===== src/rtl/keypad_code_entry.sv =====
// Keypad code entry: gathers digit presses into a code, presents it to the lock with a one-cycle
// strobe, then tracks the lock's grant/lockout response with timeout and grant hold.
module keypad_code_entry #(
    parameter int unsigned DIGITS       = 4,
    parameter int unsigned DIGIT_W      = 4,
    parameter int unsigned RESP_TIMEOUT = 8,
    parameter int unsigned GRANT_HOLD   = 16
) (
    input  logic                        clk,
    input  logic                        reset,
    input  logic                        key_valid,
    input  logic [DIGIT_W-1:0]          key_digit,
    input  logic                        key_clear,
    input  logic                        key_enter,
    input  logic                        lock_ok,
    input  logic                        lock_locked,
    output logic [DIGITS*DIGIT_W-1:0]   code,
    output logic                        code_valid,
    output logic                        granted,
    output logic                        denied,
    output logic                        entry_error,
    output logic                        locked_out,
    output logic [$clog2(DIGITS+1)-1:0] digit_count,
    output logic [1:0]                  fail_count,
    output logic                        busy
);

    localparam int unsigned CODE_W  = DIGITS * DIGIT_W;
    localparam int unsigned CNT_W   = $clog2(DIGITS + 1);
    localparam int unsigned TMR_MAX = (RESP_TIMEOUT > GRANT_HOLD) ? RESP_TIMEOUT : GRANT_HOLD;
    localparam int unsigned TMR_W   = $clog2(TMR_MAX + 1);

    typedef enum logic [2:0] {
        StCollect,
        StSend,
        StWaitResp,
        StGranted,
        StLockout
    } state_e;

    state_e             state_q, state_d;
    logic [CODE_W-1:0]  code_q, code_d;
    logic [CNT_W-1:0]   cnt_q, cnt_d;
    logic [1:0]         fail_q, fail_d;
    logic [TMR_W-1:0]   timer_q, timer_d;
    logic               code_valid_q, granted_q, denied_q, denied_d;
    logic               entry_error_q, entry_error_d, locked_out_q, busy_q;

    always_comb begin
        state_d       = state_q;
        code_d        = code_q;
        cnt_d         = cnt_q;
        fail_d        = fail_q;
        timer_d       = timer_q;
        denied_d      = 1'b0;
        entry_error_d = 1'b0;
        case (state_q)
            StCollect: begin
                if (key_clear) begin
                    code_d = '0;
                    cnt_d  = '0;
                end else if (key_enter) begin
                    if (cnt_q == CNT_W'(DIGITS)) begin
                        state_d = StSend;
                    end else begin
                        entry_error_d = 1'b1;
                        code_d        = '0;
                        cnt_d         = '0;
                    end
                end else if (key_valid && (cnt_q < CNT_W'(DIGITS))) begin
                    code_d = {code_q[CODE_W-DIGIT_W-1:0], key_digit};
                    cnt_d  = cnt_q + 1'b1;
                end
            end
            StSend: begin
                // Lock responses during the strobe cycle are deliberately not looked at.
                timer_d = '0;
                state_d = StWaitResp;
            end
            StWaitResp: begin
                if (lock_locked) begin
                    state_d = StLockout;
                end else if (lock_ok) begin
                    state_d = StGranted;
                    fail_d  = 2'd0;
                    timer_d = '0;
                end else if (timer_q == TMR_W'(RESP_TIMEOUT - 1)) begin
                    state_d  = StCollect;
                    denied_d = 1'b1;
                    fail_d   = (fail_q == 2'd3) ? 2'd3 : fail_q + 2'd1;
                    code_d   = '0;
                    cnt_d    = '0;
                end else begin
                    timer_d = timer_q + 1'b1;
                end
            end
            StGranted: begin
                if (timer_q == TMR_W'(GRANT_HOLD - 1)) begin
                    state_d = StCollect;
                    code_d  = '0;
                    cnt_d   = '0;
                end else begin
                    timer_d = timer_q + 1'b1;
                end
            end
            StLockout: state_d = StLockout;
            default:   state_d = StCollect;
        endcase
    end

    // Level outputs are registered from the next state so they line up with the state register.
    always_ff @(posedge clk) begin
        if (reset) begin
            state_q       <= StCollect;
            code_q        <= '0;
            cnt_q         <= '0;
            fail_q        <= 2'd0;
            timer_q       <= '0;
            code_valid_q  <= 1'b0;
            granted_q     <= 1'b0;
            denied_q      <= 1'b0;
            entry_error_q <= 1'b0;
            locked_out_q  <= 1'b0;
            busy_q        <= 1'b0;
        end else begin
            state_q       <= state_d;
            code_q        <= code_d;
            cnt_q         <= cnt_d;
            fail_q        <= fail_d;
            timer_q       <= timer_d;
            code_valid_q  <= (state_d == StSend);
            granted_q     <= (state_d == StGranted);
            denied_q      <= denied_d;
            entry_error_q <= entry_error_d;
            locked_out_q  <= (state_d == StLockout);
            busy_q        <= (state_d != StCollect);
        end
    end

    assign code        = code_q;
    assign code_valid  = code_valid_q;
    assign granted     = granted_q;
    assign denied      = denied_q;
    assign entry_error = entry_error_q;
    assign locked_out  = locked_out_q;
    assign digit_count = cnt_q;
    assign fail_count  = fail_q;
    assign busy        = busy_q;

endmodule


===== config.mk =====
export PLATFORM = asap7
export DESIGN_NAME = keypad_code_entry
export DESIGN_NICKNAME = d
export VERILOG_FILES = /design/src/rtl/keypad_code_entry.sv
export SDC_FILE = /design/constraint.sdc
export NUM_CORES = 1
export LEC_CHECK = 0
export BUFFER_PORTS_ARGS = -buffer_cell BUFx4_ASAP7_75t_R
export CAP_MARGIN = 10
export CORE_MARGIN = 1.2
export CORE_UTILIZATION = 60
export CORNER = TC
export DETAILED_ROUTE_END_ITERATION = 8
export PLACE_DENSITY = 0.85
export SLEW_MARGIN = 10
export SYNTH_ARGS = -nofsm -noshare
export SYNTH_HDL_FRONTEND = slang
export SYNTH_SLANG_ARGS = --single-unit

===== constraint.sdc =====
# times in ps, capacitances in fF
create_clock -name clk -period 740 [get_ports clk]
set_clock_uncertainty 10 [all_clocks]
set_input_delay 111 -clock clk [delete_from_list [all_inputs] [get_ports clk]]
set_output_delay 111 -clock clk [all_outputs]
set_load 1 [all_outputs]

# == Word-level counts from Yosys, hierarchy flattened ==
# Cells that the tools add are included.
# word_totals
register_bits,35
input_bits,11
output_inout_bits,27
# classes
n_addsub,3
n_lt_le_gt_ge,1
eq_ne,19
mux,36
bitwise,4
n_reduce_logical,11
# op_table
cell,count
two-way mux 16 bit,8
one-hot mux 16 bit (3 select lines),1
two-way mux 3 bit,15
two-way mux 5 bit,4
one-hot mux 3 bit (5 select lines),1
one-hot mux 5 bit (3 select lines),1
"!= test 2 bit, second input constant",5
"equality test 3 x 2 -> 1 bit, second input constant",3
"equality test 3 bit, second input constant",3
one-hot mux 3 bit (3 select lines),1
nonzero test 3 bit,3
"!= test 4 bit, second input constant",2
OR reduction 4 bit,2
AND reduction 7 bit,1
"equality test 3 x 1 -> 1 bit, second input constant",2
two-way mux 2 bit,3
"adder 5 x 1 -> 5 bit, second input constant",1
"equality test 5 x 3 -> 1 bit, second input constant",1
"equality test 5 x 4 -> 1 bit, second input constant",1
NOT 1 bit,4
AND reduction 4 bit,1
"adder 3 x 1 -> 3 bit, second input constant",1
logical NOT 3 bit,1
"< comparator 3 bit, second input constant",1
other kinds (7),8

# == Longest topological paths before layout ==
# Gate-level depths: netlist (run 1).
# logic_depth
depth_word,6
ltp_mapped,8
depth_no_buf,5

# == Worst setup path before layout (run 1) ==
# No wires, ideal clock.
# synth_path
path_type,input to register
startpoint,input key_clear
endpoint,"register code_q[2], in the netlist code[2]"
arrival_ps,305.0
setup_slack_ps,405.0
cell_stages,7
path_cell_list,INVx1 AND5x1 AND2x2 BUFx3 BUFx3 OA31x2 AO21x1
# synth_between
elab_chain_cells,2
word_cells_on_any_way,5
classes_between,eq/ne (2); mux (2); reduce/logical (1)
# synth_lines
item,line,rtl
"start, declared",13,"input logic key_clear,"
!= test 4 bit (no line) or two-way mux 16 bit (tied branches),n/a,
AND reduction 7 bit (no line) or one-hot mux 16 bit (3 select lines) (tied branches),n/a,
"end signal, assigned",127,code_q <= code_d;
"end, declared",42,"logic [CODE_W-1:0] code_q, code_d;"
# Several ways; a longest one is shown, not always the timed one.
# A chain may end at the register's enable or synchronous reset.

==> results of run 1 <==
-- sequential cells by signal (all words and copies together), names as in the netlist --
name	count
denied	1
entry_error	1
granted	1
fail_count	2
busy	1
state_q	2
code_valid	1
timer_q	5
digit_count	3
locked_out	1
code	16
-- worst max-delay path, stage by stage (launching register included) --
cell and delay (ps):
DFFHQNx1 90, INVx1 40, OA211x2 63, AO211x2 81
NOR3x1 81, AO21x1 42
-- placed cells by master, fill, tap and decap left out --
cell type and instances:
NAND2x1 5, OA21x2 12, OR5x1 1, INVx1 39, BUFx10 1, OR4x1 4
NOR2x1 21, AND2x2 18, AO22x1 2, DFFHQNx1 34, AO21x1 18, NOR3x1 3
AO211x2 1, AND3x1 18, BUFx4f 1, OA31x2 16, OAI21x1 1, AOI22x1 1
AOI211x1 2, OR3x1 5, AND5x1 1, BUFx2 6, AND4x1 3, BUFx4 37
AOI21x1 5, OR2x2 2, AO32x1 2, OA211x2 2
-- report_power, final --
group	switching, uW	leakage [uW]	internal [uW]
Sequential	0.347	0.00745	54.4
Combinational	4.04	0.0254	3.17
Clock	17.7	0.000853	16.3
-- area by class of cell --
type / instances / area, um2 / share of cell area, %
multi-input cells: 143 / 15.9 / 47.5
well taps: 50 / 1.46 / 4.35
clock buffers: 8 / 0.758 / 2.26
flip-flops and latches: 34 / 9.91 / 29.6
repair buffers: 37 / 3.78 / 11.3
inverters: 39 / 1.71 / 5.09
-- Yosys cell counts --
cell	instances
AOI21x1	5
AND4x1	3
AOI211x1	2
DFFHQNx1	34
AO32x1	2
AND2x2	18
BUFx3	3
NOR2x1	21
NAND2x1	5
AO22x1	2
AOI22x1	1
AND3x1	18
AND5x1	1
BUFx6f	2
BUFx2	11
OA211x2	2
OR4x1	4
AO21x1	18
OA21x2	12
OR2x2	2
AO211x2	1
OA31x2	16
BUFx12f	2
OAI21x1	1
OR3x1	5
OR5x1	1
NOR3x1	3
INVx1	39
-- worst paths after layout --
kind,start,to,slack [ps],depth (start not counted)
worst min-delay path,fail_count[0],fail_count[0],52,1
worst min register to register,fail_count[0],fail_count[0],52,1
worst max register to register,locked_out,code[15],319,5
worst max-delay path,locked_out,code[15],319,5
-- routing by layer --
layer  wire [um]  vias to the layer above
M7             0                        -
M6             0                        0
M5            24                        0
M4            33                       27
M3           232                      116
M2           206                     1053
M1             -                      832
-- per-stage QoR --
| step | utilization (%) | setup WS (ps) | power [uW] |
|---|---|---|---|
| 6_report | 71.9 | 319 | 96.0 |
| 5_1_grt | 71.9 | 308 | 98.1 |
| 4_1_cts | 71.9 | 326 | 96.5 |
| 3_5_place_dp | 70.3 | 319 | 64.4 |
| 3_3_place_gp | 70.3 | 323 | 64.4 |
| 2_1_floorplan | - | 405 | 62.2 |
-- cell families after synthesis --
group                  count (synthesis)  synth area share (%)
AND/OR/NAND/NOR                       81                  25.4
AO/OA/AOI/OAI                         62                  28.7
buffers and inverters                 57                  12.2
flip-flops                            34                  33.7
==> summary.md, run 1 <==
| Metric | Value |
|---|---|
| Outcome | `completed` |
| Synth-to-Final Area Change | `14.0%` |
| Worst Max-Slew Pin Slew | `126 ps` |
| Minimum hold slack | `52.1 ps` |
| M2 Use GR | `15.6%` |
| IO Count | `38` |
| Critical Path AT | `457 ps` |
| Row count | `25` |
| CTS tree | `done` |
| CTS Root Cell | `BUFx2` |
| Die area | `88.4 um2` |
| Slew Limit Fails | `0` |
| GRT M4 Usage | `1.67%` |
| Setup TNS | `0 ps` |
| Netlist cell types | `28` |
| Initial DRC Count | `51` |
| CTS H-tree depth | `2` |
| Ys Warns | `1` |
| Post-Syn Instances | `234` |
| CP Class | `reg2reg` |
| Tmin final | `421 ps` |
| Initial Util | `63.1%` |
| Count of cells resized by post-cts repair | `0` |
| GR Overflow Total | `0` |
| Layout fillers | `240` |
| Fin crit share | `56.8%` |
| CP Max Fanout | `21` |
| GR Util All Layers | `6.94%` |
| Drt drc | `0` |
| Startpoint types | `flop` |
| Hpwl dp | `357 um` |
| Busiest grt layer | `M2` |
| First-pass GRT wire length | `796 um` |
| Peak supply drop | `0.829 mV` |
| Drt pass-1 iters | `3` |
| Cts hold-fix bufs | `0` |
| Nets | `271` |
| Synthesized area per cell | `0.126 um2` |
| Clock sinks | `34` |
| Layout Cells excl Fill | `311` |
| Fin. Hold Viols | `0` |
| Post-route cell area | `33.5 um2` |
| Die Wd | `9.40 um` |
| Final wirelength | `497 um` |
| Mapped cell area | `29.4 um2` |
| DIE HEIGHT | `9.40 um` |
| Largest net degree at the start of global routing | `25` |
| Vias in the first global route | `1805` |
| Max_slew headroom | `60.6%` |
| Clk buf depth | `2` |
| Syn nets | `245` |
| Endpoints failing setup | `0` |
| PD cells | `2860 mW/mm2` |
| Post-route ant nets | `0` |
| Clock transition at the registers of the reported paths | `30 ps` |
| # diodes | `0` |
| Ranking of synthesized cells by area | `DFFHQNx1 34%, OA31x2 12%, NOR2x1 6.2%` |
| Via density | `6.52` |
| Largest area contributor in the netlist | `DFFHQNx1` |
| Core area | `46.7 um2` |
| Share of cells above drive strength 1 | `36.8%` |
| Synth top area share | `33.7%` |
| Fmax | `2380 MHz` |
| Worst Path Required | `777 ps` |
| Placed cell count | `303` |
| I/O Buffers | `37` |
| Critical path endpoint category | `flop` |
| M3 usage | `13.4%` |
| CTS buffer count | `5` |
| RePlAce Congestion | `0.502` |
| Synth Register Bits | `34` |
| RSZ-0062 raised after global routing | `no` |
| Leakage power | `0.0337 uW` |
| Worst-Skew Late Latency | `52 ps` |
| MaxCap Viol Count | `0` |
| WL/cell | `1.60 um` |
| Post-synthesis sequential area ratio | `33.7%` |
| Placed Area | `32.8 um2` |
| HP Class | `reg2reg` |
| Via count | `2028` |
| Post-CTS setup buffers | `0` |
Power figures use the tool's default switching activity.
==> run 2, diff against run 1 <==
ABC_AREA = 1   (was default)
CORE_UTILIZATION = 57   (was 60)
PLACE_DENSITY = 0.81   (was 0.85)
clock period = 430 ps   (was 740 ps; I/O delays follow)
==> run 2 against run 1 <==
Net effect: combinational power rose by 110%; synthesized area is 10% higher; synthesized cell count increased by 5.6%; hold slack got worse by 22 ps; via count grew 4.4%; routed wire length grew 6.8%; power up 62%; sequential share of layout area shrank 2.4 points.
==> summary.md, run 2 <==
| Metric | Value |
|---|---|
| Outcome | `completed` |
| WL/cell | `1.59 um (-0.22%)` |
| CTS buffer count | `5 (unchanged)` |
| Commonest non-fill, non-tap cell in the layout | `BUFx4` |
| Hpwl dp | `406 um (+14%)` |
| Worst R2R Path Depth | `6 (+1)` |
| Cts hold-fix bufs | `0 (unchanged)` |
| Min-delay src | `key_enter` |
| WP buf/inv | `1 (unchanged)` |
| Flop2flop setup slack | `86 ps (-234 ps)` |
| Cells along the critical path | `NAND2x1 -> NOR2x1 -> AOI21x1 -> BUFx6f -> NAND3x1 -> AOI21x1` |
| Comb pwr share | `10.0% (+2.5 points)` |
| Busiest grt layer | `M2` |
| RR Startpoint | `locked_out` |
| M2 Use GR | `15.5% (-0.15 points)` |
| Drt drc | `0 (unchanged)` |
| PD cells | `4250 mW/mm2 (+49%)` |
| HP Class | `in2reg` |
| Fin. Hold Viols | `0 (unchanged)` |
| Worst Max-Slew Pin Slew | `172 ps (+45.8 ps)` |
| Drt pass-1 iters | `2 (-1)` |
| CP Max Fanout | `12 (-43%)` |
| Via density | `6.36 (-2.5%)` |
| Initial Util | `59.6% (-3.5 points)` |
| RePlAce Congestion | `0.529 (+5.3%)` |
| Endpoints failing setup | `0 (unchanged)` |
| I/O Buffers | `37 (unchanged)` |
| Post-synthesis sequential area ratio | `30.6% (-3.1 points)` |
| CTS tree | `done` |
| Commonest non-fill, non-tap cells in the layout | `37 x BUFx4, 36 x INVx1, 34 x DFFHQNx1` |
| # diodes | `0 (unchanged)` |
| Top cell family by delay on the critical path | `simple AND/OR/NAND/NOR gates` |
| Vias in the first global route | `2050 (+14%)` |
| Mapped cell area | `32.4 um2 (+10%)` |
| GRT M4 Usage | `2.51% (+0.84 points)` |
| CP max stage cell | `DFFHQNx1` |
| Syn nets | `258 (+5.3%)` |
| Largest net degree at the start of global routing | `30 (+20%)` |
| Fin crit share | `80.1% (+23 points)` |
| Peak supply drop | `1.22 mV (+48%)` |
| Most Frequent Cell on Critical Path | `AOI21x1` |
| RSZ-0062 raised after global routing | `no` |
| Nets | `290 (+7.0%)` |
| WP depth | `6 (+1)` |
| Post-synth ARST share | `0% (unchanged)` |
| Reg2Reg Capture Point | `digit_count[1]` |
| Via count | `2118 (+4.4%)` |
| CP startpoint | `locked_out` |
| Final wirelength | `531 um (+6.8%)` |
| Post-route ant nets | `0 (unchanged)` |
| Critical Path AT | `370 ps (-87 ps)` |
| Die area | `98.7 um2 (+12%)` |
| Initial DRC Count | `18 (-65%)` |
| Synthesized area per cell | `0.131 um2 (+4.2%)` |
| Clock sinks | `34 (unchanged)` |
| Synth Register Bits | `34 (unchanged)` |
| Die Wd | `9.93 um (+5.6%)` |
| Most frequent cells after synthesis | `36 x INVx1, 34 x DFFHQNx1, 32 x AOI21x1` |
| Largest area contributor in the netlist | `DFFHQNx1` |
| Sw Pwr | `39.7 uW (+80%)` |
| Critical path endpoint category | `flop` |
| Tmin final | `344 ps (-76.1 ps)` |
| Share of cells above drive strength 1 | `23.3% (-13 points)` |
| Post-route cell area | `36.6 um2 (+9.0%)` |
| DIE HEIGHT | `9.93 um (+5.6%)` |
| Sw frac | `25.6% (+2.5 points)` |
| Number of flip-flops in the largest register | `16 (unchanged)` |
| Max_slew headroom | `46.3% (-14 points)` |
| Ys Warns | `1 (unchanged)` |
| Post-Syn Instances | `247 (+5.6%)` |
| Synth top area share | `30.6% (-3.1 points)` |
| Row count | `27 (+8.0%)` |
| End of the critical path | `digit_count[1]` |
| Clk buf depth | `2 (unchanged)` |
| CP Class | `reg2reg` |
| CTS Root Cell | `BUFx2` |
| Internal Power | `116 uW (+57%)` |
| Worst Path Required | `456 ps (-321 ps)` |
| Post-CTS setup buffers | `0 (unchanged)` |
| Core area | `54.3 um2 (+16%)` |
| Slew Limit Fails | `0 (unchanged)` |
| Clock transition at the registers of the reported paths | `30 ps (about the same)` |
| M3 usage | `14.1% (+0.68 points)` |
| Netlist cell types | `29 (+3.6%)` |
| First-pass GRT wire length | `914 um (+15%)` |
| Setup TNS | `0 ps (unchanged)` |
| Leakage power | `0.0342 uW (+1.4%)` |
| IO Count | `38 (unchanged)` |
| Most common cell in the synthesized netlist | `INVx1` |
| Count of cells resized by post-cts repair | `0 (unchanged)` |
| Synth-to-Final Area Change | `13.0%` |
| Startpoint types | `flop` |
| CTS H-tree depth | `2 (unchanged)` |
| Max stage delay on crit path | `92 ps (+2 ps)` |
| Fmax | `2900 MHz (+22%)` |
| MaxCap Viol Count | `0 (unchanged)` |
| Placed Area | `36.0 um2 (+10%)` |
| Main synth FF type | `DFFHQNx1` |
| Ranking of synthesized cells by area | `DFFHQNx1 31%, NAND3x1 13%, AOI21x1 12%` |
| GR Util All Layers | `7.11% (+0.16 points)` |
| GR Overflow Total | `0 (unchanged)` |
| Worst-Skew Late Latency | `51 ps (-2 ps)` |
| Sequential share of power | `60.6% (+3.6 points)` |
| Clock power frac | `29.4% (-6.0 points)` |
-- run 2: cell types whose count changed in the layout (fill, tap and decap cells not counted), sizes merged, moves of 3 or more --
cell and change:
AND2 -14, OA21 -10, NOR2 +8, NAND2 +14, OAI22 +3, AO21 -10
OA31 -16, OR4 -4, OAI21 +19, NAND3 +26, AND3 -13, AND4 -3
AOI21 +27
-- run 2: per-layer routing --
layer / wire (um) / vias up
M7: 0 / -
M6: 0 / 0
M5: 23 / 0
M4: 33 / 32
M3: 264 / 75
M2: 209 / 1148
M1: - / 863
-- run 2: cell families (layout without fill, tap and decap cells) --
| group | count (synthesis) | in the layout | synth area share [%] |
|---|---|---|---|
| compound gates | 66 | 66 | 23.3 |
| xor+xnor | 2 | 2 | 0.991 |
| buf+inv | 51 | 83 | 11.1 |
| flops | 34 | 34 | 30.6 |
| simple gates | 94 | 94 | 33.9 |
-- run 2: worst min path at each step --
stage / to / cells past startpoint
global placement: code[12] / 3
floorplan: code[12] / 3
detailed placement: code[12] / 3
finish: entry_error / 2
global route: entry_error / 2
CTS: entry_error / 2
-- run 2: power groups by stage --
stage / clock network [uW] / logic (uW) / registers [uW]
after floorplan: 0 / 12.2 / 98.3
after global placement: 0 / 15.5 / 98.4
after detailed placement: 0 / 15.6 / 98.4
after CTS: 46.3 / 15.6 / 94.3
after global routing: 49.3 / 16.3 / 94.2
final: 45.7 / 15.5 / 94.3
-- run 2: layout make-up --
| type | instances | area [um2] |
|---|---|---|
| clock buffers | 7 | 0.510 |
| fillers | 307 | 17.8 |
| inverters | 38 | 1.78 |
| multi-input cells | 162 | 18.9 |
| flip-flops and latches | 34 | 9.91 |
| well taps | 54 | 1.57 |
| repair buffers | 38 | 3.92 |
-- run 2: through the flow --
stage / setup slack, ps / util (%) / std cells / total power, uW / hold slack (ps)
detailed placement: 90.3 / 66.3 / 326 / 114 / 53.7
global route: 69.3 / 67.3 / 333 / 160 / 26.2
global placement: 96.4 / 66.3 / 326 / 114 / 52.9
finish: 85.6 / 67.3 / 333 / 156 / 30.5
floorplan: 149 / - / 247 / 110 / 55.3
CTS: 85.1 / 67.3 / 333 / 156 / 29.2
-- run 2: worst register-to-register path, delay by kind of cell, from the launching register on --
family          cells  stage delay (ps)
buf+inv             1               45
compound gates      2               73
flops               1               92
simple gates        3              110
